This run uses the IHP SG13G2 PDK with a modified .lib file. The gates' delay, capacitance and power values were changed, so the results differ from those of the original IHP SG13G2. The other PDK files (.lef, .gds, wire RC) are unchanged.

[src/rtl/uart_rx_frame_ctrl_pkg.sv]
// Shared types and constants for the uart_rx frame controller.
package uart_pkg;

  // Frame parser states
  typedef enum logic [2:0] {
    ST_HUNT    = 3'd0,
    ST_LEN     = 3'd1,
    ST_PAYLOAD = 3'd2,
    ST_CHK     = 3'd3,
    ST_SEND    = 3'd4
  } state_t;

  // Reason codes reported alongside frame_err
  typedef enum logic [1:0] {
    ERR_LINE    = 2'd0,
    ERR_LEN     = 2'd1,
    ERR_CHK     = 2'd2,
    ERR_TIMEOUT = 2'd3
  } err_t;

  localparam logic [7:0] SOF_DEFAULT = 8'hA5;

  // Inter-byte gap in clocks: to_bytes character times of 10 bits each.
  // Computed in 64 bits because to_bytes*10*fclk overflows 32-bit int quickly.
  function automatic longint gap_clocks(input int to_bytes, input int fclk, input int baud);
    return (longint'(to_bytes) * 64'd10 * longint'(fclk)) / longint'(baud);
  endfunction

endpackage

[src/rtl/uart_rx_frame_ctrl_if.sv]
// Receive-side and payload-stream signals of the frame controller.
// Stream handshake: a beat transfers on a clock edge where m_valid and
// m_ready are both high; while m_valid is high and m_ready is low the
// producer holds m_data and m_last stable, and m_valid never drops
// before the transfer completes.
interface uart_rx_frame_ctrl_if;
  logic [7:0] rx_data;
  logic       rx_ready;
  logic       rx_error;
  logic [7:0] m_data;
  logic       m_valid;
  logic       m_last;
  logic       m_ready;

  // Frame controller side
  modport master (
    input  rx_data, rx_ready, rx_error, m_ready,
    output m_data, m_valid, m_last
  );

  // Environment side: uart_rx plus payload consumer
  modport slave (
    output rx_data, rx_ready, rx_error, m_ready,
    input  m_data, m_valid, m_last
  );
endinterface

[src/rtl/uart_frame_buf.sv]
// Payload register file: synchronous write, combinational read, no reset.
module uart_frame_buf #(
  parameter int DEPTH = 16,
  parameter int AW    = 4
) (
  input  logic          clk,
  input  logic          we,
  input  logic [AW-1:0] waddr,
  input  logic [7:0]    wdata,
  input  logic [AW-1:0] raddr,
  output logic [7:0]    rdata
);

  logic [7:0] mem [DEPTH];

  // Store one payload byte per write strobe
  always_ff @(posedge clk) begin
    if (we) mem[waddr] <= wdata;
  end

  assign rdata = mem[raddr];

endmodule

[src/rtl/uart_rx_frame_ctrl.sv]
// Frame controller behind uart_rx: parses SOF, LEN, payload, CHK, buffers
// the payload and releases it on the stream only when the checksum passes.
module uart_rx_frame_ctrl
  import uart_pkg::*;
#(
  parameter int         fclk     = 50_000_000,
  parameter int         baud     = 115_200,
  parameter logic [7:0] SOF      = SOF_DEFAULT,
  parameter int         MAX_LEN  = 16,
  parameter int         TO_BYTES = 4
) (
  input  logic                  clk50m,
  input  logic                  rst_n,
  uart_rx_frame_ctrl_if.master  bus,
  output logic                  frame_ok,
  output logic                  frame_err,
  output logic [1:0]            err_code,
  output logic                  overrun,
  output logic                  busy,
  output state_t                state_dbg
);

  localparam int IDX_W  = $clog2(MAX_LEN + 1);
  localparam int BUF_AW = (MAX_LEN > 1) ? $clog2(MAX_LEN) : 1;
  localparam longint GAP_CLK = gap_clocks(TO_BYTES, fclk, baud);
  localparam int GAP_W = $clog2(GAP_CLK + 1);
  localparam logic [GAP_W-1:0] GAP_LOAD = GAP_W'(GAP_CLK);
  localparam logic [GAP_W-1:0] GAP_ONE  = GAP_W'(1);
  localparam logic [IDX_W-1:0] IDX_ONE  = IDX_W'(1);

  state_t           state, state_nxt;
  err_t             err_q, err_nxt;
  logic             rdy_q;
  logic             stb;
  logic [IDX_W-1:0] len, wr_idx, rd_idx;
  logic [7:0]       sum;
  logic [7:0]       chk_sum;
  logic [GAP_W-1:0] gap;
  logic             gap_zero;
  logic             active;
  logic             len_bad;
  logic             last_wr, last_rd;
  logic             xfer;
  logic [7:0]       rdata;

  logic err_fire, ok_fire, ovr_fire;
  logic len_ld, sum_ld, sum_add, wr_clr, wr_inc, rd_clr, rd_inc, buf_we;

  // One strobe per byte: rising edge of the level-style ready flag
  assign stb      = bus.rx_ready & ~rdy_q;
  assign chk_sum  = sum + bus.rx_data;
  assign gap_zero = (gap == '0);
  assign active   = (state == ST_LEN) || (state == ST_PAYLOAD) || (state == ST_CHK);
  assign len_bad  = (bus.rx_data == 8'd0) || (bus.rx_data > 8'(MAX_LEN));
  assign last_wr  = (wr_idx == len - IDX_ONE);
  assign last_rd  = (rd_idx == len - IDX_ONE);
  assign xfer     = (state == ST_SEND) && bus.m_ready;

  // Moore outputs; m_data is forced low outside SEND so idle outputs read 0
  assign bus.m_valid = (state == ST_SEND);
  assign bus.m_last  = (state == ST_SEND) && last_rd;
  assign bus.m_data  = (state == ST_SEND) ? rdata : 8'h00;
  assign busy        = (state != ST_HUNT);
  assign err_code    = err_q;
  assign state_dbg   = state;

  uart_frame_buf #(
    .DEPTH (MAX_LEN),
    .AW    (BUF_AW)
  ) u_buf (
    .clk   (clk50m),
    .we    (buf_we),
    .waddr (wr_idx[BUF_AW-1:0]),
    .wdata (bus.rx_data),
    .raddr (rd_idx[BUF_AW-1:0]),
    .rdata (rdata)
  );

  // State register
  always_ff @(posedge clk50m or negedge rst_n) begin
    if (!rst_n) state <= ST_HUNT;
    else        state <= state_nxt;
  end

  // Next-state and datapath control; line error outranks LEN/CHK checks,
  // and a strobe in the same cycle as gap expiry is processed as a byte
  always_comb begin
    state_nxt = state;
    err_nxt   = err_q;
    err_fire  = 1'b0;
    ok_fire   = 1'b0;
    ovr_fire  = 1'b0;
    len_ld    = 1'b0;
    sum_ld    = 1'b0;
    sum_add   = 1'b0;
    wr_clr    = 1'b0;
    wr_inc    = 1'b0;
    rd_clr    = 1'b0;
    rd_inc    = 1'b0;
    buf_we    = 1'b0;
    case (state)
      ST_HUNT: begin
        if (stb && !bus.rx_error && (bus.rx_data == SOF)) state_nxt = ST_LEN;
      end
      ST_LEN: begin
        if (stb) begin
          if (bus.rx_error) begin
            err_fire = 1'b1; err_nxt = ERR_LINE; state_nxt = ST_HUNT;
          end else begin
            len_ld = 1'b1;
            sum_ld = 1'b1;
            if (len_bad) begin
              err_fire = 1'b1; err_nxt = ERR_LEN; state_nxt = ST_HUNT;
            end else begin
              wr_clr = 1'b1; state_nxt = ST_PAYLOAD;
            end
          end
        end else if (gap_zero) begin
          err_fire = 1'b1; err_nxt = ERR_TIMEOUT; state_nxt = ST_HUNT;
        end
      end
      ST_PAYLOAD: begin
        if (stb) begin
          if (bus.rx_error) begin
            err_fire = 1'b1; err_nxt = ERR_LINE; state_nxt = ST_HUNT;
          end else begin
            buf_we  = 1'b1;
            sum_add = 1'b1;
            wr_inc  = 1'b1;
            if (last_wr) state_nxt = ST_CHK;
          end
        end else if (gap_zero) begin
          err_fire = 1'b1; err_nxt = ERR_TIMEOUT; state_nxt = ST_HUNT;
        end
      end
      ST_CHK: begin
        if (stb) begin
          if (bus.rx_error) begin
            err_fire = 1'b1; err_nxt = ERR_LINE; state_nxt = ST_HUNT;
          end else if (chk_sum == 8'h00) begin
            ok_fire = 1'b1; rd_clr = 1'b1; state_nxt = ST_SEND;
          end else begin
            err_fire = 1'b1; err_nxt = ERR_CHK; state_nxt = ST_HUNT;
          end
        end else if (gap_zero) begin
          err_fire = 1'b1; err_nxt = ERR_TIMEOUT; state_nxt = ST_HUNT;
        end
      end
      ST_SEND: begin
        ovr_fire = stb;
        if (xfer) begin
          rd_inc = 1'b1;
          if (last_rd) state_nxt = ST_HUNT;
        end
      end
      default: state_nxt = ST_HUNT;
    endcase
  end

  // Edge detector, status pulses and held error reason
  always_ff @(posedge clk50m or negedge rst_n) begin
    if (!rst_n) begin
      rdy_q     <= 1'b0;
      frame_ok  <= 1'b0;
      frame_err <= 1'b0;
      overrun   <= 1'b0;
      err_q     <= ERR_LINE;
    end else begin
      rdy_q     <= bus.rx_ready;
      frame_ok  <= ok_fire;
      frame_err <= err_fire;
      overrun   <= ovr_fire;
      err_q     <= err_nxt;
    end
  end

  // Length, running checksum and buffer index counters
  always_ff @(posedge clk50m or negedge rst_n) begin
    if (!rst_n) begin
      len    <= '0;
      sum    <= 8'h00;
      wr_idx <= '0;
      rd_idx <= '0;
    end else begin
      if (len_ld)  len <= bus.rx_data[IDX_W-1:0];
      if (sum_ld)       sum <= bus.rx_data;
      else if (sum_add) sum <= chk_sum;
      if (wr_clr)       wr_idx <= '0;
      else if (wr_inc)  wr_idx <= wr_idx + IDX_ONE;
      if (rd_clr)       rd_idx <= '0;
      else if (rd_inc)  rd_idx <= rd_idx + IDX_ONE;
    end
  end

  // Inter-byte gap counter: reloads on each byte, runs only mid-frame
  always_ff @(posedge clk50m or negedge rst_n) begin
    if (!rst_n) begin
      gap <= '0;
    end else if (stb) begin
      gap <= GAP_LOAD;
    end else if (active && !gap_zero) begin
      gap <= gap - GAP_ONE;
    end
  end

endmodule
[src/flat_wrapper.sv]
// flat-port wrapper written by rule: the top's interface ports become plain ports
module uart_rx_frame_ctrl_flat import uart_pkg::*;
#(
  parameter int         fclk     = 50_000_000,
  parameter int         baud     = 115_200,
  parameter logic [7:0] SOF      = SOF_DEFAULT,
  parameter int         MAX_LEN  = 16,
  parameter int         TO_BYTES = 4
)
  (clk50m, rst_n, frame_ok, frame_err, err_code, overrun, busy, state_dbg, bus_rx_data, bus_rx_ready, bus_rx_error, bus_m_ready, bus_m_data, bus_m_valid, bus_m_last);
  uart_rx_frame_ctrl_if bus_i ();
  input  logic clk50m;
  input  logic rst_n;
  output logic frame_ok;
  output logic frame_err;
  output logic [1:0] err_code;
  output logic overrun;
  output logic busy;
  output state_t state_dbg;
  input wire logic [$bits(bus_i.rx_data)-1:0] bus_rx_data;
  input wire logic [$bits(bus_i.rx_ready)-1:0] bus_rx_ready;
  input wire logic [$bits(bus_i.rx_error)-1:0] bus_rx_error;
  input wire logic [$bits(bus_i.m_ready)-1:0] bus_m_ready;
  output wire logic [$bits(bus_i.m_data)-1:0] bus_m_data;
  output wire logic [$bits(bus_i.m_valid)-1:0] bus_m_valid;
  output wire logic [$bits(bus_i.m_last)-1:0] bus_m_last;
  assign bus_i.rx_data = bus_rx_data;
  assign bus_i.rx_ready = bus_rx_ready;
  assign bus_i.rx_error = bus_rx_error;
  assign bus_i.m_ready = bus_m_ready;
  assign bus_m_data = bus_i.m_data;
  assign bus_m_valid = bus_i.m_valid;
  assign bus_m_last = bus_i.m_last;
  uart_rx_frame_ctrl #(.fclk(fclk), .baud(baud), .SOF(SOF), .MAX_LEN(MAX_LEN), .TO_BYTES(TO_BYTES)) u_core (.clk50m(clk50m), .rst_n(rst_n), .bus(bus_i), .frame_ok(frame_ok), .frame_err(frame_err), .err_code(err_code), .overrun(overrun), .busy(busy), .state_dbg(state_dbg));
endmodule
[config.mk]
export PLATFORM = ihp-sg13g2
export DESIGN_NAME = uart_rx_frame_ctrl_flat
export DESIGN_NICKNAME = d
export VERILOG_FILES = /design/src/rtl/uart_rx_frame_ctrl_pkg.sv /design/src/rtl/uart_rx_frame_ctrl_if.sv /design/src/rtl/uart_frame_buf.sv /design/src/rtl/uart_rx_frame_ctrl.sv /design/src/flat_wrapper.sv
export SDC_FILE = /design/constraint.sdc
export NUM_CORES = 1
export LEC_CHECK = 0
export ABC_AREA = 1
export ABC_CLOCK_PERIOD_IN_PS = 1300
export BUFFER_PORTS_ARGS = -buffer_cell sg13g2_buf_4
export CAP_MARGIN = 20
export CORE_MARGIN = 20
export CORE_UTILIZATION = 60
export DETAILED_ROUTE_END_ITERATION = 16
export LIB_FILES = /design/modified/sg13g2_stdcell_typ_1p20V_25C.lib
export PLACE_DENSITY = 0.89
export SETUP_SLACK_MARGIN = 0.15
export SLEW_MARGIN = 40
export SYNTH_ARGS = -nofsm -noshare
export SYNTH_HDL_FRONTEND = slang
export SYNTH_HIERARCHICAL = 1
export SYNTH_SLANG_ARGS = --single-unit
[constraint.sdc]
create_clock -name clk50m -period 1.3 [get_ports clk50m]
set_input_delay 0.26 -clock clk50m [delete_from_list [all_inputs] [get_ports clk50m]]
set_output_delay 0.26 -clock clk50m [all_outputs]
set_load 0.01 [all_outputs]
[ihp-sg13g2_excerpts/config.mk]
# Some lines of ihp-sg13g2/config.mk
# A value set with ?= is a default, which the design's own settings replace.
export DONT_USE_CELLS += \
sg13g2_lgcp_1 \
sg13g2_sighold \
sg13g2_slgcp_1 \
sg13g2_dfrbp_2
export MIN_ROUTING_LAYER    ?= Metal2
export MAX_ROUTING_LAYER    ?= Metal5
[ihp-sg13g2_excerpts/tech.lef]
# Some lines of ihp-sg13g2/lef/sg13g2_tech.lef
LAYER Metal2
  TYPE ROUTING ;
  DIRECTION VERTICAL ;
  PITCH 0.48 ;
  WIDTH 0.20 ;
END Metal2
LAYER Metal3
  TYPE ROUTING ;
  DIRECTION HORIZONTAL ;
  PITCH 0.42 ;
  WIDTH 0.20 ;
END Metal3
LAYER Metal4
  TYPE ROUTING ;
  DIRECTION VERTICAL ;
  PITCH 0.48 ;
  WIDTH 0.20 ;
END Metal4
LAYER Metal5
  TYPE ROUTING ;
  DIRECTION HORIZONTAL ;
  PITCH 0.42 ;
  WIDTH 0.20 ;
END Metal5
# Some lines of ihp-sg13g2/lef/sg13g2_stdcell.lef
SITE CoreSite
  CLASS CORE ;
  SIZE 0.48 BY 3.78 ;
END CoreSite
[ihp-sg13g2_excerpts/setRC.tcl]
# Some lines of ihp-sg13g2/setRC.tcl
# kohm/um and pF/um, for estimates until the routed wires are extracted.
set_layer_rc -layer Metal2 -resistance 2.53519E-03 -capacitance 1.69121E-04
set_layer_rc -layer Metal3 -resistance 1.54329E-03 -capacitance 1.82832E-04
set_layer_rc -layer Metal4 -resistance 6.31424E-04 -capacitance 1.66454E-04
set_layer_rc -layer Metal5 -resistance 6.84051E-04 -capacitance 8.57431E-05
set_wire_rc -signal -resistance 2.07259E-03 -capacitance 1.73072E-04
set_wire_rc -clock -resistance 2.48603E-03 -capacitance 1.44812E-04
[ihp-sg13g2_excerpts/modified/cells.lib]
/* Modified .lib (not the original IHP SG13G2 values) */
/* Excerpt of the modified library that the flow read. Cells: for some kinds of gate, the type with
   the most total area after synthesis of the first run. Some cells of the worst setup path after
   synthesis of the first run are included. Delay tables are given for some arcs of that path, cut
   to the rows and columns near its slews and loads. Of an arc's conditions, only those that set its
   delay on the path are kept. Further tables are examples, with their first few index points only.
   Other cells, attributes and tables are omitted. */
/* /design/modified/sg13g2_stdcell_typ_1p20V_25C.lib (modified) */
library (sg13g2_stdcell_typ_1p20V_25C) {
  delay_model : table_lookup;
  capacitive_load_unit (1,pf);
  leakage_power_unit : "1pW";
  time_unit : "1ns";
  voltage_unit : "1V";
  input_threshold_pct_fall : 50;
  input_threshold_pct_rise : 50;
  nom_voltage : 1.2;
  output_threshold_pct_fall : 50;
  output_threshold_pct_rise : 50;
  slew_lower_threshold_pct_fall : 20;
  slew_lower_threshold_pct_rise : 20;
  slew_upper_threshold_pct_fall : 80;
  slew_upper_threshold_pct_rise : 80;
  power_lut_template (POWER_7x7ds1) {
    variable_1 : input_transition_time;
    variable_2 : total_output_net_capacitance;
  }
  lu_table_template (TIMING_DELAY_7x7ds1) {
    variable_1 : input_net_transition;
    variable_2 : total_output_net_capacitance;
  }
  power_lut_template (passive_POWER_7x1ds1) {
    variable_1 : input_transition_time;
  }
  cell (sg13g2_a21oi_1) {
    area : 9.072;
    cell_leakage_power : 101.885;
    pin (Y) {
      direction : "output";
      function : "!((A1*A2)+B1)";
    }
    pin (A1) {
      direction : "input";
      capacitance : 0.00244128;
    }
    pin (A2) {
      direction : "input";
      capacitance : 0.00247009;
    }
    pin (B1) {
      direction : "input";
      capacitance : 0.00233141;
    }
  }
  cell (sg13g2_a21oi_2) {
    area : 14.5152;
    pin (Y) {
      direction : "output";
      function : "!((A1*A2)+B1)";
      timing () {
        related_pin : "B1";
        timing_sense : negative_unate;
        timing_type : combinational;
        when : "(A1 * !A2)";
        cell_rise (TIMING_DELAY_7x7ds1) {
          index_1 ("0.0186, 0.0966");
          index_2 ("0.001, 0.0468, 0.078");
          values ( \
            "0.0281394, 0.124039, 0.187412", \
            "0.046238, 0.148704, 0.212241" \
          );
        }
      }
    }
    pin (A1) {
      direction : "input";
      capacitance : 0.00470856;
    }
    pin (A2) {
      direction : "input";
      capacitance : 0.00492503;
    }
    pin (B1) {
      direction : "input";
      capacitance : 0.00456849;
    }
  }
  cell (sg13g2_and2_1) {
    area : 9.072;
    cell_leakage_power : 137.61;
    pin (X) {
      direction : "output";
      function : "(A*B)";
      timing () {
        related_pin : "A";
        timing_sense : positive_unate;
        timing_type : combinational;
        cell_rise (TIMING_DELAY_7x7ds1) {
          index_1 ("0.0186, 0.0966");
          index_2 ("0.001, 0.0234, 0.039");
          values ( \
            "0.0563529, 0.11482, 0.151967", \
            "0.0837141, 0.143008, 0.180091" \
          );
        }
      }
    }
    pin (A) {
      direction : "input";
      capacitance : 0.00213575;
    }
    pin (B) {
      direction : "input";
      capacitance : 0.00213034;
    }
  }
  cell (sg13g2_buf_2) {
    area : 9.072;
    pin (X) {
      direction : "output";
      function : "A";
      timing () {
        related_pin : "A";
        timing_sense : positive_unate;
        timing_type : combinational;
        cell_rise (TIMING_DELAY_7x7ds1) {
          index_1 ("0.0186, 0.0966");
          index_2 ("0.001, 0.0468");
          values ( \
            "0.0521435, 0.117368", \
            "0.0869628, 0.153192" \
          );
        }
      }
    }
    pin (A) {
      direction : "input";
      capacitance : 0.00285499;
    }
  }
  cell (sg13g2_buf_8) {
    area : 23.5872;
    cell_leakage_power : 845.082;
    pin (X) {
      direction : "output";
      function : "A";
      timing () {
        related_pin : "A";
        timing_sense : positive_unate;
        timing_type : combinational;
        cell_rise (TIMING_DELAY_7x7ds1) {
          index_1 ("0.0186, 0.0966, 0.174");
          index_2 ("0.001, 0.1872");
          values ( \
            "0.0519595, 0.119701", \
            "0.087121, 0.155956", \
            "0.109997, 0.180658" \
          );
        }
      }
    }
    pin (A) {
      direction : "input";
      capacitance : 0.0093367;
    }
  }
  cell (sg13g2_dfrbpq_1) {
    area : 48.9888;
    cell_leakage_power : 428.833;
    pin (Q) {
      direction : "output";
      function : "IQ";
      timing () {
        related_pin : "CLK";
        timing_sense : non_unate;
        timing_type : rising_edge;
        cell_rise (TIMING_DELAY_7x7ds1) {
          index_1 ("0.0186, 0.0966");
          index_2 ("0.001, 0.0234, 0.039");
          values ( \
            "0.101603, 0.144011, 0.172167", \
            "0.126024, 0.168806, 0.197037" \
          );
        }
      }
    }
    pin (CLK) {
      direction : "input";
      capacitance : 0.00254811;
      internal_power () {
        rise_power (passive_POWER_7x1ds1) {
          index_1 ("0.0186, 0.0966, 0.174");
          values ( \
            "0.0121515, 0.0117266, 0.0117556" \
          );
        }
      }
    }
    pin (D) {
      direction : "input";
      capacitance : 0.00130605;
    }
    pin (RESET_B) {
      direction : "input";
      capacitance : 0.00467973;
    }
    ff (IQ,IQN) {
      clear : "RESET_B'";
      clocked_on : "CLK";
      next_state : "D";
    }
  }
  cell (sg13g2_inv_1) {
    area : 5.4432;
    cell_leakage_power : 57.3329;
    pin (Y) {
      direction : "output";
      function : "!(A)";
    }
    pin (A) {
      direction : "input";
      capacitance : 0.00321154;
    }
  }
  cell (sg13g2_inv_4) {
    area : 10.8864;
    pin (Y) {
      direction : "output";
      function : "!(A)";
      timing () {
        related_pin : "A";
        timing_sense : negative_unate;
        timing_type : combinational;
        cell_fall (TIMING_DELAY_7x7ds1) {
          index_1 ("0.0186, 0.0966");
          index_2 ("0.001, 0.0936");
          values ( \
            "0.0177284, 0.0786046", \
            "0.0348585, 0.128268" \
          );
        }
      }
    }
    pin (A) {
      direction : "input";
      capacitance : 0.0125676;
    }
  }
  cell (sg13g2_mux2_1) {
    area : 18.144;
    cell_leakage_power : 192.144;
    pin (X) {
      direction : "output";
      function : "(!S*A0)+(S*A1)";
      timing () {
        related_pin : "A0";
        timing_sense : positive_unate;
        timing_type : combinational;
        cell_rise (TIMING_DELAY_7x7ds1) {
          index_1 ("0.0186, 0.0966");
          index_2 ("0.001, 0.0234");
          values ( \
            "0.0536561, 0.101618", \
            "0.0777754, 0.125964" \
          );
        }
      }
    }
    pin (A0) {
      direction : "input";
      capacitance : 0.00228005;
    }
    pin (A1) {
      direction : "input";
      capacitance : 0.00236538;
    }
    pin (S) {
      direction : "input";
      capacitance : 0.00414125;
    }
  }
  cell (sg13g2_nand2_1) {
    area : 7.2576;
    cell_leakage_power : 102.369;
    pin (Y) {
      direction : "output";
      function : "!(A*B)";
      internal_power () {
        related_pin : "B";
        rise_power (POWER_7x7ds1) {
          index_1 ("0.0186, 0.0966, 0.174");
          index_2 ("0.001, 0.0234, 0.039");
          values ( \
            "0.00268541, 0.00288852, 0.00285454", \
            "0.0024754, 0.00270112, 0.00270827", \
            "0.00263556, 0.00261622, 0.00266731" \
          );
        }
      }
    }
    pin (A) {
      direction : "input";
      capacitance : 0.0026262;
    }
    pin (B) {
      direction : "input";
      capacitance : 0.00271009;
    }
  }
  cell (sg13g2_nand2b_2) {
    area : 14.5152;
    pin (Y) {
      direction : "output";
      function : "!(!A_N*B)";
      timing () {
        related_pin : "B";
        timing_sense : negative_unate;
        timing_type : combinational;
        cell_fall (TIMING_DELAY_7x7ds1) {
          index_1 ("0.0186, 0.0966");
          index_2 ("0.001, 0.0468, 0.078");
          values ( \
            "0.0178727, 0.0839124, 0.127282", \
            "0.0315565, 0.110744, 0.154603" \
          );
        }
      }
    }
    pin (A_N) {
      direction : "input";
      capacitance : 0.00200171;
    }
    pin (B) {
      direction : "input";
      capacitance : 0.00511025;
    }
  }
  cell (sg13g2_nor2_1) {
    area : 7.2576;
    cell_leakage_power : 78.7773;
    pin (Y) {
      direction : "output";
      function : "!(A+B)";
    }
    pin (A) {
      direction : "input";
      capacitance : 0.00282783;
    }
    pin (B) {
      direction : "input";
      capacitance : 0.00271473;
    }
  }
  cell (sg13g2_nor3_2) {
    area : 16.3296;
    pin (Y) {
      direction : "output";
      function : "!(A+B+C)";
      timing () {
        related_pin : "C";
        timing_sense : negative_unate;
        timing_type : combinational;
        cell_rise (TIMING_DELAY_7x7ds1) {
          index_1 ("0.0186, 0.0966");
          index_2 ("0.001, 0.0468, 0.078");
          values ( \
            "0.0333345, 0.182539, 0.281346", \
            "0.0500597, 0.203644, 0.302968" \
          );
        }
      }
    }
    pin (A) {
      direction : "input";
      capacitance : 0.00535651;
    }
    pin (B) {
      direction : "input";
      capacitance : 0.00534917;
    }
    pin (C) {
      direction : "input";
      capacitance : 0.00518182;
    }
  }
  cell (sg13g2_o21ai_1) {
    area : 9.072;
    cell_leakage_power : 107.644;
    pin (Y) {
      direction : "output";
      function : "!((A1+A2)*B1)";
      timing () {
        related_pin : "A1";
        timing_sense : negative_unate;
        timing_type : combinational;
        cell_rise (TIMING_DELAY_7x7ds1) {
          index_1 ("0.0186, 0.0966, 0.174");
          index_2 ("0.001, 0.0234, 0.039");
          values ( \
            "0.0701836, 0.234808, 0.347533", \
            "0.100116, 0.268834, 0.381856", \
            "0.119578, 0.297953, 0.411389" \
          );
        }
      }
      internal_power () {
        related_pin : "B1";
        rise_power (POWER_7x7ds1) {
          index_1 ("0.0186, 0.0966");
          index_2 ("0.001, 0.0234");
          values ( \
            "0.00163983, 0.00213711", \
            "0.00149133, 0.00190857" \
          );
        }
      }
    }
    pin (A1) {
      direction : "input";
      capacitance : 0.00310183;
    }
    pin (A2) {
      direction : "input";
      capacitance : 0.00307335;
    }
    pin (B1) {
      direction : "input";
      capacitance : 0.00295286;
    }
  }
  cell (sg13g2_tiehi) {
    area : 7.2576;
    cell_leakage_power : 36.5816;
    pin (L_HI) {
      direction : "output";
      function : "1";
    }
  }
  cell (sg13g2_xnor2_1) {
    area : 14.5152;
    cell_leakage_power : 155.814;
    pin (Y) {
      direction : "output";
      function : "!(A^B)";
      timing () {
        related_pin : "A";
        timing_sense : non_unate;
        timing_type : combinational;
        cell_rise (TIMING_DELAY_7x7ds1) {
          index_1 ("0.0186, 0.0966");
          index_2 ("0.001, 0.0234, 0.039");
          values ( \
            "0.0451488, 0.154724, 0.229368", \
            "0.0680084, 0.181424, 0.25637" \
          );
        }
      }
    }
    pin (A) {
      direction : "input";
      capacitance : 0.00505961;
    }
    pin (B) {
      direction : "input";
      capacitance : 0.00457948;
    }
  }
}
# results with the modified .lib
; ---- Cells and area after synthesis of the first run, for the excerpt's cell types
[synth_cells_by_type]
columns = lib_cell, count, area_um2
row1 = dfrbpq_1, 175, 8573.0
row2 = nand2_1, 244, 1770.9
row3 = o21ai_1, 135, 1224.7
row4 = nor2_1, 61, 442.7
row5 = buf_8, 13, 306.6
row6 = xnor2_1, 18, 261.3
row7 = a21oi_1, 26, 235.9
row8 = inv_1, 38, 206.8
row9 = buf_2, 22, 199.6
row10 = nor3_2, 9, 147.0
row11 = nand2b_2, 6, 87.1
row12 = inv_4, 5, 54.4
row13 = a21oi_2, 3, 43.5
row14 = mux2_1, 1, 18.1
row15 = and2_1, 1, 9.1
row16 = tiehi, 1, 7.3
row17 = types not in the excerpt (17), 305, 2937.3
row18 = total, 1063, 16525.3

; ---- Worst setup path after synthesis of the first run, arc by arc
; Ideal clock, no wire load.
[synth_path_start]
path_kind = in2reg
port_arrival_ns = 0.2600
[synth_path_arcs]
columns = lib_cell, pins, edge_in_out, input_slew_ns, load_pF, arc_delay_ns
row1 = nand2b_2, B to Y, rise to fall, 0.0000, 0.0187, 0.0390
row2 = nor2_2, B to Y, fall to rise, 0.0452, 0.0086, 0.0452
row3 = inv_1, A to Y, rise to fall, 0.0414, 0.0131, 0.0633
row4 = nor3_2, C to Y, fall to rise, 0.0540, 0.0088, 0.0668
row5 = buf_2, A to X, rise to rise, 0.0690, 0.0391, 0.1294
row6 = inv_4, A to Y, rise to fall, 0.0834, 0.0211, 0.0511
row7 = nor3_2, B to Y, fall to rise, 0.0360, 0.0180, 0.1057
row8 = nor2b_2, B_N to Y, rise to rise, 0.1072, 0.0095, 0.1045
row9 = buf_8, A to X, rise to rise, 0.0438, 0.0262, 0.0725
row10 = buf_8, A to X, rise to rise, 0.0257, 0.0306, 0.0660
row11 = nor2_1, B to Y, rise to fall, 0.0269, 0.0044, 0.0235
row12 = a21oi_2, B1 to Y, fall to rise, 0.0181, 0.0013, 0.0286
[synth_path_end]
t_arrival_ns = 1.0555
t_required_ns = 1.2243
setup_slack_ns = 0.1688

# results with the modified .lib
==> results.toml, run 1 <==
[power]
pwr_density_cell_mw_per_mm2 = 754
power_leakage_uw = 0.481
design_power_total_uw = 15600
irDropWorstVdd_v = 0.0138

[timing]
final-max-slew-violation-count = 0
skew_ns = 0.0123
fmaxAchievable_mhz = 689
setup_slack_ns = -0.152
hold_viol_final = 0
grt_setup_unrepaired = "true"
finalWorstPathRequiredPeriod_ns = 1.45
timing_worst_slew_pin_value_ns = 0.290
setup_violators_final = 9
timing.slew.headroom_pct = 88.4
drv_fanout = 1
final_min_period_over_clock_period_pct = 112

[critical_path]
timing.critical_path.to_type = "output pin"
required_ns = 1.04
worst_ep_arrival_time_ns = 1.19
path_max_fanout = 8
timing.critical_path.cells = "inv_8 -> buf_2 -> nand2b_1 -> nand3_1 -> nand3_1 -> nand3_1 -> nand2_1 -> nor2b_2 -> buf_8"
critical_path_class = "reg -> out"
category_of_the_worst_setup_path_launch_point = "flip-flop"
max_stage_delay_ns = 0.19
timing.critical_path.slowest_stage_cell = "dfrbpq_2"
cell_repeated_most_along_the_worst_path = "nand3_1"

[floorplanning]
starting_density_of_the_core_pct = 61.4
design.die.area_mm2 = 0.0424
num_rows = 43
tapCellCount = 0
io-pin-count = 32
fp.dieW_um = 206
floorplan.core_area_mm2 = 0.0269
die_h_um = 206

[finish]
postLayoutCoreUtil_pct = 76.8
layout.filler_cells = 963
area.growth.synth_to_final_pct = 25.1
mostFrequentLayoutCell = "nand2_1"
insertedDiodeCount = 0
final_cell_mix = "nand2_1 (239), dfrbpq_1 (171), o21ai_1 (135)"
nNetsFinal = 1365
layout-drive-gt1-share_pct = 17.4

[placed_design]
gpl.final_weighted_congestion = 0.477
pre_cts_ws_ns = 0.0932
io_buffer_count = 31
place.detailed.hpwl_um = 22900

[cts]
level_count_of_the_clock_h_tree = 5
clkLatencyLatePin_ns = 0.36
tritoncts = "built"
clk_path_buf_depth = 3
cts.sink_count = 175
path_clk_slew_ns = 0.03
cts_root_buffer = "buf_8"
cts_made_buffers = 49

[global_routing]
track_usage_pct = 11.3
grt_antenna_before_repair = 0
grt_max_degree = 17
grt_first_pass_wirelength_um = 55400
grt_pass1_vias = 8016
overflow_after_grt = 0

[flow_run]
timing.max_cap.violations = 0

[detailed_routing]
wl_per_cell_um = 28.6
drt-pass1-iter-count = 5
drc_errors = 0
finalWirelength_um = 39000
drt-vias-per-instance = 6.52
drt_first_iter_violations = 927
ant_nets = 0
vias = 8902

[outcome]
status = "finished, violations left"
violations_in_the_final_reports = "max-fanout violations, negative setup slack"

[logic_synthesis]
netlist_instances = 1063
syn_avg_cell_area_um2 = 15.5
synth_cell_types = 33
ys_seq_area_share_pct = 51.9
yosysWarnings = 5
syn_area_mm2 = 0.0165
ys_ff_latch = 175

[worst_hold_path]
min-delay-path-class = "in -> async"
## report_power, final
| group | switching [uW] | internal, uW | total, uW |
|---|---|---|---|
| Clock | 1930 | 3800 | 5730 |
| Sequential | 172 | 8470 | 8640 |
| Combinational | 659 | 569 | 1230 |
## synthesized netlist by cell type
master / n / area, um^2
dfrbpq_1: 175 / 8570
nand4_1: 2 / 21.8
buf_4: 8 / 116
buf_8: 13 / 307
nand3b_1: 4 / 50.8
xor2_1: 8 / 116
a21oi_1: 26 / 236
nand3_1: 108 / 980
nand2_1: 244 / 1770
nor4_1: 1 / 10.9
nor2_2: 7 / 76.2
mux2_1: 1 / 18.1
nor4_2: 1 / 21.8
nor3_1: 12 / 109
nor2_1: 61 / 443
inv_4: 5 / 54.4
nand2b_1: 97 / 880
inv_2: 4 / 29.0
xnor2_1: 18 / 261
inv_1: 38 / 207
o21ai_1: 135 / 1220
nor2b_2: 3 / 38.1
a21o_1: 1 / 12.7
tiehi: 1 / 7.26
buf_1: 10 / 72.6
and2_1: 1 / 9.07
nand2b_2: 6 / 87.1
nor3_2: 9 / 147
a22oi_1: 6 / 65.1
nand2_2: 21 / 229
a21oi_2: 3 / 43.5
nor2b_1: 12 / 109
buf_2: 22 / 200
## layer usage
layer	part of all wire, %	up-vias	routed length [um]	track usage, %
Metal4	15	20	5720	0.626
Metal5	0.36	-	142	0
Metal3	37	738	14600	15.7
Metal2	48	4065	18600	30.9
Metal1	-	4079	-	-
## cell families after synthesis
group                  share of synthesized area, %
other                                        0.0439
XOR/XNOR                                       2.28
flip-flops                                     51.9
multiplexers                                  0.110
AND/OR/NAND/NOR                                30.1
buffers and inverters                          5.96
AO/OA/AOI/OAI                                  9.57
## final timing paths
path                                startpoint                       to  slack, ns  cells past startpoint
hold reg to reg                  u_core/gap[6]            u_core/gap[6]       0.19                      2
hold / removal                           rst_n           u_core/gap[14]       0.05                      1
setup reg to reg           u_core/state_dbg[1]  u_core/u_buf/mem[14][5]       0.14                     10
max in group asynchronous                rst_n            u_core/sum[7]       0.85                      3
min in group clk50m             bus_rx_data[2]            u_core/len[2]       0.06                      3
setup / recovery              u_core/rd_idx[2]            bus_m_data[2]      -0.15                      9
## critical path: cells and delay by family, from the launching register on
| family | cells | cell delay [ns] |
|---|---|---|
| buf+inv | 3 | 0.27 |
| flops | 1 | 0.19 |
| simple gates | 6 | 0.37 |
## per-stage QoR
stage | std cells | hold WS [ns] | setup TNS (ns) | cell area, um^2
2_1_floorplan | 1190 | 0.171 | 0 | 17400
3_3_place_gp | 1280 | 0.181 | 0 | 18100
3_5_place_dp | 1280 | 0.181 | 0 | 18100
4_1_cts | 1348 | 0.0277 | -0.605 | 20300
5_1_grt | 1365 | 0.0125 | -1.65 | 20700
6_report | 1365 | 0.0477 | -1.06 | 20700
## registers in the layout, summed over array words and instances, names as in the netlist, 2 cells and up
| register | flops |
|---|---|
| u_core/wr_idx | 5 |
| u_core/rd_idx | 5 |
| u_core/sum | 8 |
| u_core/u_buf/mem | 128 |
| u_core/gap | 15 |
| u_core/len | 5 |
| u_core/state_dbg | 3 |
| u_core/err_code | 2 |
## layout make-up
class                   count  area, um^2  area share, %
clock buffers              64        1640           7.93
repair buffers            164        2200           10.6
tie cells                 128         929           4.49
multi-input cells         787        7020           33.9
flip-flops and latches    175        8580           41.5
inverters                  47         314           1.52
## repair_timing
| action | 4_1_cts | 5_1_grt |
|---|---|---|
| setup buffers | 3 | 17 |
| resized for setup | 79 | 27 |
| endpoints found under the hold margin | 1 | 0 |
| cloned | 0 | 0 |
| pin swaps | 17 | 17 |
| setup endpoints to repair | 38 | 140 |
| hold buffers | 1 | 0 |
Note: power is estimated with default switching activity, not from simulation.
==> run 2: changes to the inputs <==
Settings changed: ABC_CLOCK_PERIOD_IN_PS 1300 to 1600.
Clock period 1.3 ns to 1.6 ns, I/O delays scaled along.
# results with the modified .lib
==> results.toml, run 2 (synthesis results as in run 1) <==
[outcome]
status = "finished, violations left"
violations_in_the_final_reports = "max-fanout violations"

[global_routing]
grt_antenna_before_repair = 0
grt_pass1_vias = 8233
overflow_after_grt = 0
track_usage_pct = 11.4
grt_max_degree = 17
grt_first_pass_wirelength_um = 55800

[cts]
level_count_of_the_clock_h_tree = 5
post_cts_hold_buffer_count = 0
cts.sink_count = 175
path_clk_slew_ns = 0.03
cts_made_buffers = 49
tritoncts = "built"
clkLatencyLatePin_ns = 0.37
cts_root_buffer = "buf_8"
clk_path_buf_depth = 3

[power]
comb_power_share_pct = 8.3
irDropWorstVdd_v = 0.0105
pwr_density_cell_mw_per_mm2 = 622
power.net_switching_uw = 2200
p_sw_share_pct = 17.4
power_leakage_uw = 0.472
p_int_uw = 10400
clkPwrFrac_pct = 36.2
power_share_of_the_sequential_group_pct = 55.5

[timing]
final_sum_of_negative_setup_slack_ns = 0
timing_worst_slew_pin_value_ns = 0.265
final-max-slew-violation-count = 0
skew_ns = 0.0203
hold_viol_final = 0
final_min_period_over_clock_period_pct = 94.6
fmaxAchievable_mhz = 660
setup_violators_final = 0
timing.slew.headroom_pct = 89.5
finalWorstPathRequiredPeriod_ns = 1.51
drv_fanout = 1
grt_setup_unrepaired = "true"

[critical_path]
critical_path_class = "reg -> out"
timing.critical_path.slowest_stage_cell = "dfrbpq_2"
timing.rr.end = "u_core/u_buf/mem[8][2]"
ff_to_ff_path_depth = 9
category_of_the_worst_setup_path_launch_point = "flip-flop"
ff2ff_setup_slack_ns = 0.27
reg2reg_from = "u_core/rdy_q"
timing.critical_path.to_type = "output pin"
path_max_fanout = 6
timing.critical_path.cells = "buf_8 -> buf_1 -> nor2_1 -> nor2_1 -> nand2_1 -> nand3_1 -> nand3_1 -> nand2_1 -> nor2b_2 -> buf_8"
max_stage_delay_ns = 0.19
worst_ep_arrival_time_ns = 1.19
required_ns = 1.28

[finish]
largest_registers = "u_core/u_buf/mem (128), u_core/gap (15), u_core/sum (8)"
final_cell_mix = "nand2_1 (241), dfrbpq_1 (170), o21ai_1 (135)"
insertedDiodeCount = 0
area.growth.synth_to_final_pct = 23.1
largest_register_ffs = 128
postLayoutCoreUtil_pct = 75.6
layout.filler_cells = 1070
registers.top_by_ff_count = "u_core/u_buf/mem"
mostFrequentLayoutCell = "nand2_1"
stdcell_area_mm2 = 0.0203
nNetsFinal = 1358
layout-drive-gt1-share_pct = 15.3

[worst_hold_path]
worst_hold_path.num_cells = 1
hold-path-endpoint = "u_core/rdy_q"
min-delay-path-class = "in -> reg"
timing.hold.worst.start = "bus_rx_ready"

[placed_design]
gpl.final_weighted_congestion = 0.474
placedInstanceArea_mm2 = 0.0180
place.detailed.hpwl_um = 23700
io_buffer_count = 31

[floorplanning]
tapCellCount = 0
die_h_um = 206
starting_density_of_the_core_pct = 61.4
io-pin-count = 32
fp.dieW_um = 206
floorplan.core_area_mm2 = 0.0269
num_rows = 43
design.die.area_mm2 = 0.0424

[flow_run]
timing.max_cap.violations = 0

[detailed_routing]
drt-pass1-iter-count = 4
finalWirelength_um = 37300
drt-vias-per-instance = 6.37
vias = 8654
ant_nets = 0
wl_per_cell_um = 27.4
drt_first_iter_violations = 668
drc_errors = 0
[run 2: stage by stage]
step / instances / power [uW] / hold WS (ns) / worst slack [ns]
2_1_floorplan: 1190 / 7750 / 0.171 / 0.409
3_3_place_gp: 1274 / 7930 / 0.179 / 0.236
3_5_place_dp: 1274 / 8000 / 0.185 / 0.179
4_1_cts: 1347 / 12500 / 0.0286 / 0.103
5_1_grt: 1358 / 13000 / 0.00626 / 0.0115
6_report: 1358 / 12700 / 0.0380 / 0.0860
[run 2: how the worst max path moves through the flow]
stage / startpoint / end / slack [ns] / cells past startpoint
floorplan: bus_rx_ready / u_core/u_buf/mem[13][5] / 0.41 / 12
global placement: u_core/rd_idx[2] / bus_m_data[7] / 0.24 / 11
detailed placement: bus_rx_ready / u_core/u_buf/mem[13][6] / 0.18 / 11
CTS: u_core/rd_idx[2] / bus_m_data[7] / 0.10 / 11
global route: u_core/rd_idx[2] / bus_m_data[7] / 0.01 / 10
finish: u_core/rd_idx[2] / bus_m_data[3] / 0.09 / 10
[run 2: worst max-delay path: cells and delay by family (launching register included)]
kind / cells / cell delay (ns)
flip-flops: 1 / 0.19
AND/OR/NAND/NOR: 7 / 0.37
buffers and inverters: 3 / 0.27
[run 2: final cells by class]
cell class | instances | area, um^2 | share of cell area [%]
flip-flops and latches | 175 | 8580 | 42.2
multi-input cells | 787 | 7000 | 34.4
repair buffers | 157 | 1890 | 9.27
clock buffers | 64 | 1640 | 8.06
tie cells | 128 | 929 | 4.57
inverters | 47 | 308 | 1.52
[run 2: power groups by stage]
stage          Combinational, uW  Sequential, uW  Clock, uW
3_3_place_gp                 884            7050          0
5_1_grt                     1150            7040       4800
6_report                    1060            7020       4580
2_1_floorplan                726            7020          0
3_5_place_dp                 932            7070          0
4_1_cts                      958            7020       4570
[run 2: repair_timing]
action	4_1_cts	5_1_grt
setup buffers	9	11
endpoints found under the setup margin	9	9
pin swaps	15	9
gates cloned	0	0
gates resized for setup	79	15
[run 2: routing by layer]
layer	vias to the layer above	GRT usage (%)	part of all wire, %	wire length, um
Metal1	4073	-	-	-
Metal2	3954	30.1	49	18200
Metal3	617	16.0	39	14400
Metal4	10	0.954	12	4490
Metal5	-	0.149	0.31	117
==> run 3: changes to the inputs <==
==> constraint.sdc (replaced) <==
create_clock -name clk50m -period 1.6 [get_ports clk50m]
set_input_delay 0.4 -clock clk50m [delete_from_list [all_inputs] [get_ports clk50m]]
set_output_delay 0.4 -clock clk50m [all_outputs]
set_load 0.01 [all_outputs]
# results with the modified .lib
==> results.toml, run 3 (synthesis results as in run 1) <==
[detailed_routing]
drt_first_iter_violations = 773
drc_errors = 0
finalWirelength_um = 38400
drt-vias-per-instance = 6.53
wl_per_cell_um = 28.0
vias = 8945
drt-pass1-iter-count = 5
ant_nets = 0

[timing]
timing.slew.headroom_pct = 90.2
finalWorstPathRequiredPeriod_ns = 1.57
setup_violators_final = 0
skew_ns = 0.0105
grt_setup_unrepaired = "true"
holdWs_ns = 0.126
fmaxAchievable_mhz = 635
final_min_period_over_clock_period_pct = 98.4
timing_worst_slew_pin_value_ns = 0.245
hold_viol_final = 0
drv_fanout = 1
final-max-slew-violation-count = 0

[placed_design]
io_buffer_count = 31
place.detailed.hpwl_um = 23400
gpl.final_weighted_congestion = 0.477

[cts]
cts.sink_count = 175
clkLatencyLatePin_ns = 0.36
cts_root_buffer = "buf_8"
clk_path_buf_depth = 3
tritoncts = "built"
post_cts_hold_buffer_count = 0
path_clk_slew_ns = 0.03
level_count_of_the_clock_h_tree = 5
cts_made_buffers = 49

[critical_path]
ff2ff_setup_slack_ns = 0.06
path_max_fanout = 6
required_ns = 1.20
category_of_the_worst_setup_path_launch_point = "flip-flop"
timing.critical_path.slowest_stage_cell = "dfrbpq_2"
worst_ep_arrival_time_ns = 1.17
timing.critical_path.to_type = "output pin"
max_stage_delay_ns = 0.18
cpLargestDelayFamily = "simple AND/OR/NAND/NOR gates"
timing.critical_path.cells = "buf_8 -> buf_16 -> buf_16 -> nor2_2 -> nor2_2 -> nand2_2 -> nand3_1 -> nand3_1 -> nand2_1 -> nor2b_2 -> buf_8"
crit_buf_inv = 4
critical_path_class = "reg -> out"

[outcome]
status = "finished, violations left"
violations_in_the_final_reports = "max-fanout violations"

[floorplanning]
starting_density_of_the_core_pct = 61.4
num_rows = 43
io-pin-count = 32
tapCellCount = 0
floorplan.core_area_mm2 = 0.0269
die_h_um = 206
fp.dieW_um = 206
design.die.area_mm2 = 0.0424

[worst_hold_path]
min-delay-path-class = "in -> reg"

[power]
pwr_density_cell_mw_per_mm2 = 619
power_leakage_uw = 0.473
irDropWorstVdd_v = 0.0206
design_power_total_uw = 12600

[global_routing]
grt_pass1_vias = 8298
overflow_after_grt = 0
grt_max_degree = 17
track_usage_pct = 11.5
grt_first_pass_wirelength_um = 56400
grt_antenna_before_repair = 0

[finish]
registers.top_by_ff_count = "u_core/u_buf/mem"
insertedDiodeCount = 0
final_cell_mix = "nand2_1 (242), dfrbpq_1 (170), o21ai_1 (135)"
area.growth.synth_to_final_pct = 23.5
layout.filler_cells = 1032
largest_registers = "u_core/u_buf/mem (128), u_core/gap (15), u_core/sum (8)"
layout-drive-gt1-share_pct = 15.3
largest_register_ffs = 128
nNetsFinal = 1370
mostFrequentLayoutCell = "nand2_1"

[flow_run]
timing.max_cap.violations = 0
run 3: cell types whose count changed in the layout (fill, tap and decap cells not counted), sizes merged:
cell  before  now
buf      221  233
run 3: layer usage:
metal	vias up	track usage (%)	wire, um
Metal1	4096	-	-
Metal2	4135	30.5	18500
Metal3	689	16.2	15000
Metal4	25	0.965	4700
Metal5	-	0.124	192
run 3: path summary, 6_finish.rpt:
| path | startpoint | cells past startpoint | end |
|---|---|---|---|
| worst max-delay path | u_core/rd_idx[2] | 11 | bus_m_data[5] |
| max in group asynchronous | rst_n | 3 | u_core/wr_idx[4] |
| min in group asynchronous | rst_n | 2 | u_core/rd_idx[1] |
| worst min-delay path | bus_rx_ready | 1 | u_core/rdy_q |
| worst max register to register | u_core/len[0] | 18 | u_core/state_dbg[2] |
| worst min register to register | u_core/gap[3] | 2 | u_core/gap[3] |
run 3: per-stage QoR:
step,utilization (%),TNS [ns],std cells,area [um^2],setup WS (ns)
final,75.8,0,1370,20400,0.0257
after floorplan,-,0,1190,17400,0.329
after global placement,67.0,0,1279,18000,0.220
after CTS,75.0,0,1362,20200,0.0497
after global routing,75.8,-0.402,1370,20400,-0.0667
after detailed placement,67.0,0,1279,18000,0.162
run 3: repair_timing:
action                                  4_1_cts  5_1_grt
gates resized for setup                      64       26
endpoints found under the hold margin         0        0
endpoints found under the setup margin        9       12
pin swaps                                    10       14
setup buffers                                19        8
run 3: area by class of cell:
cell class              count  area, um^2  area share, %
clock buffers              64        1640           8.04
inverters                  47         308           1.51
multi-input cells         787        7000           34.3
flip-flops and latches    175        8580           42.1
tie cells                 128         929           4.55
repair buffers            169        1940           9.52
run 3: power by group:
part           switching [uW]  internal [uW]
sequential                132           6880
clock                    1480           3080
combinational             569            495
total                    2180          10500
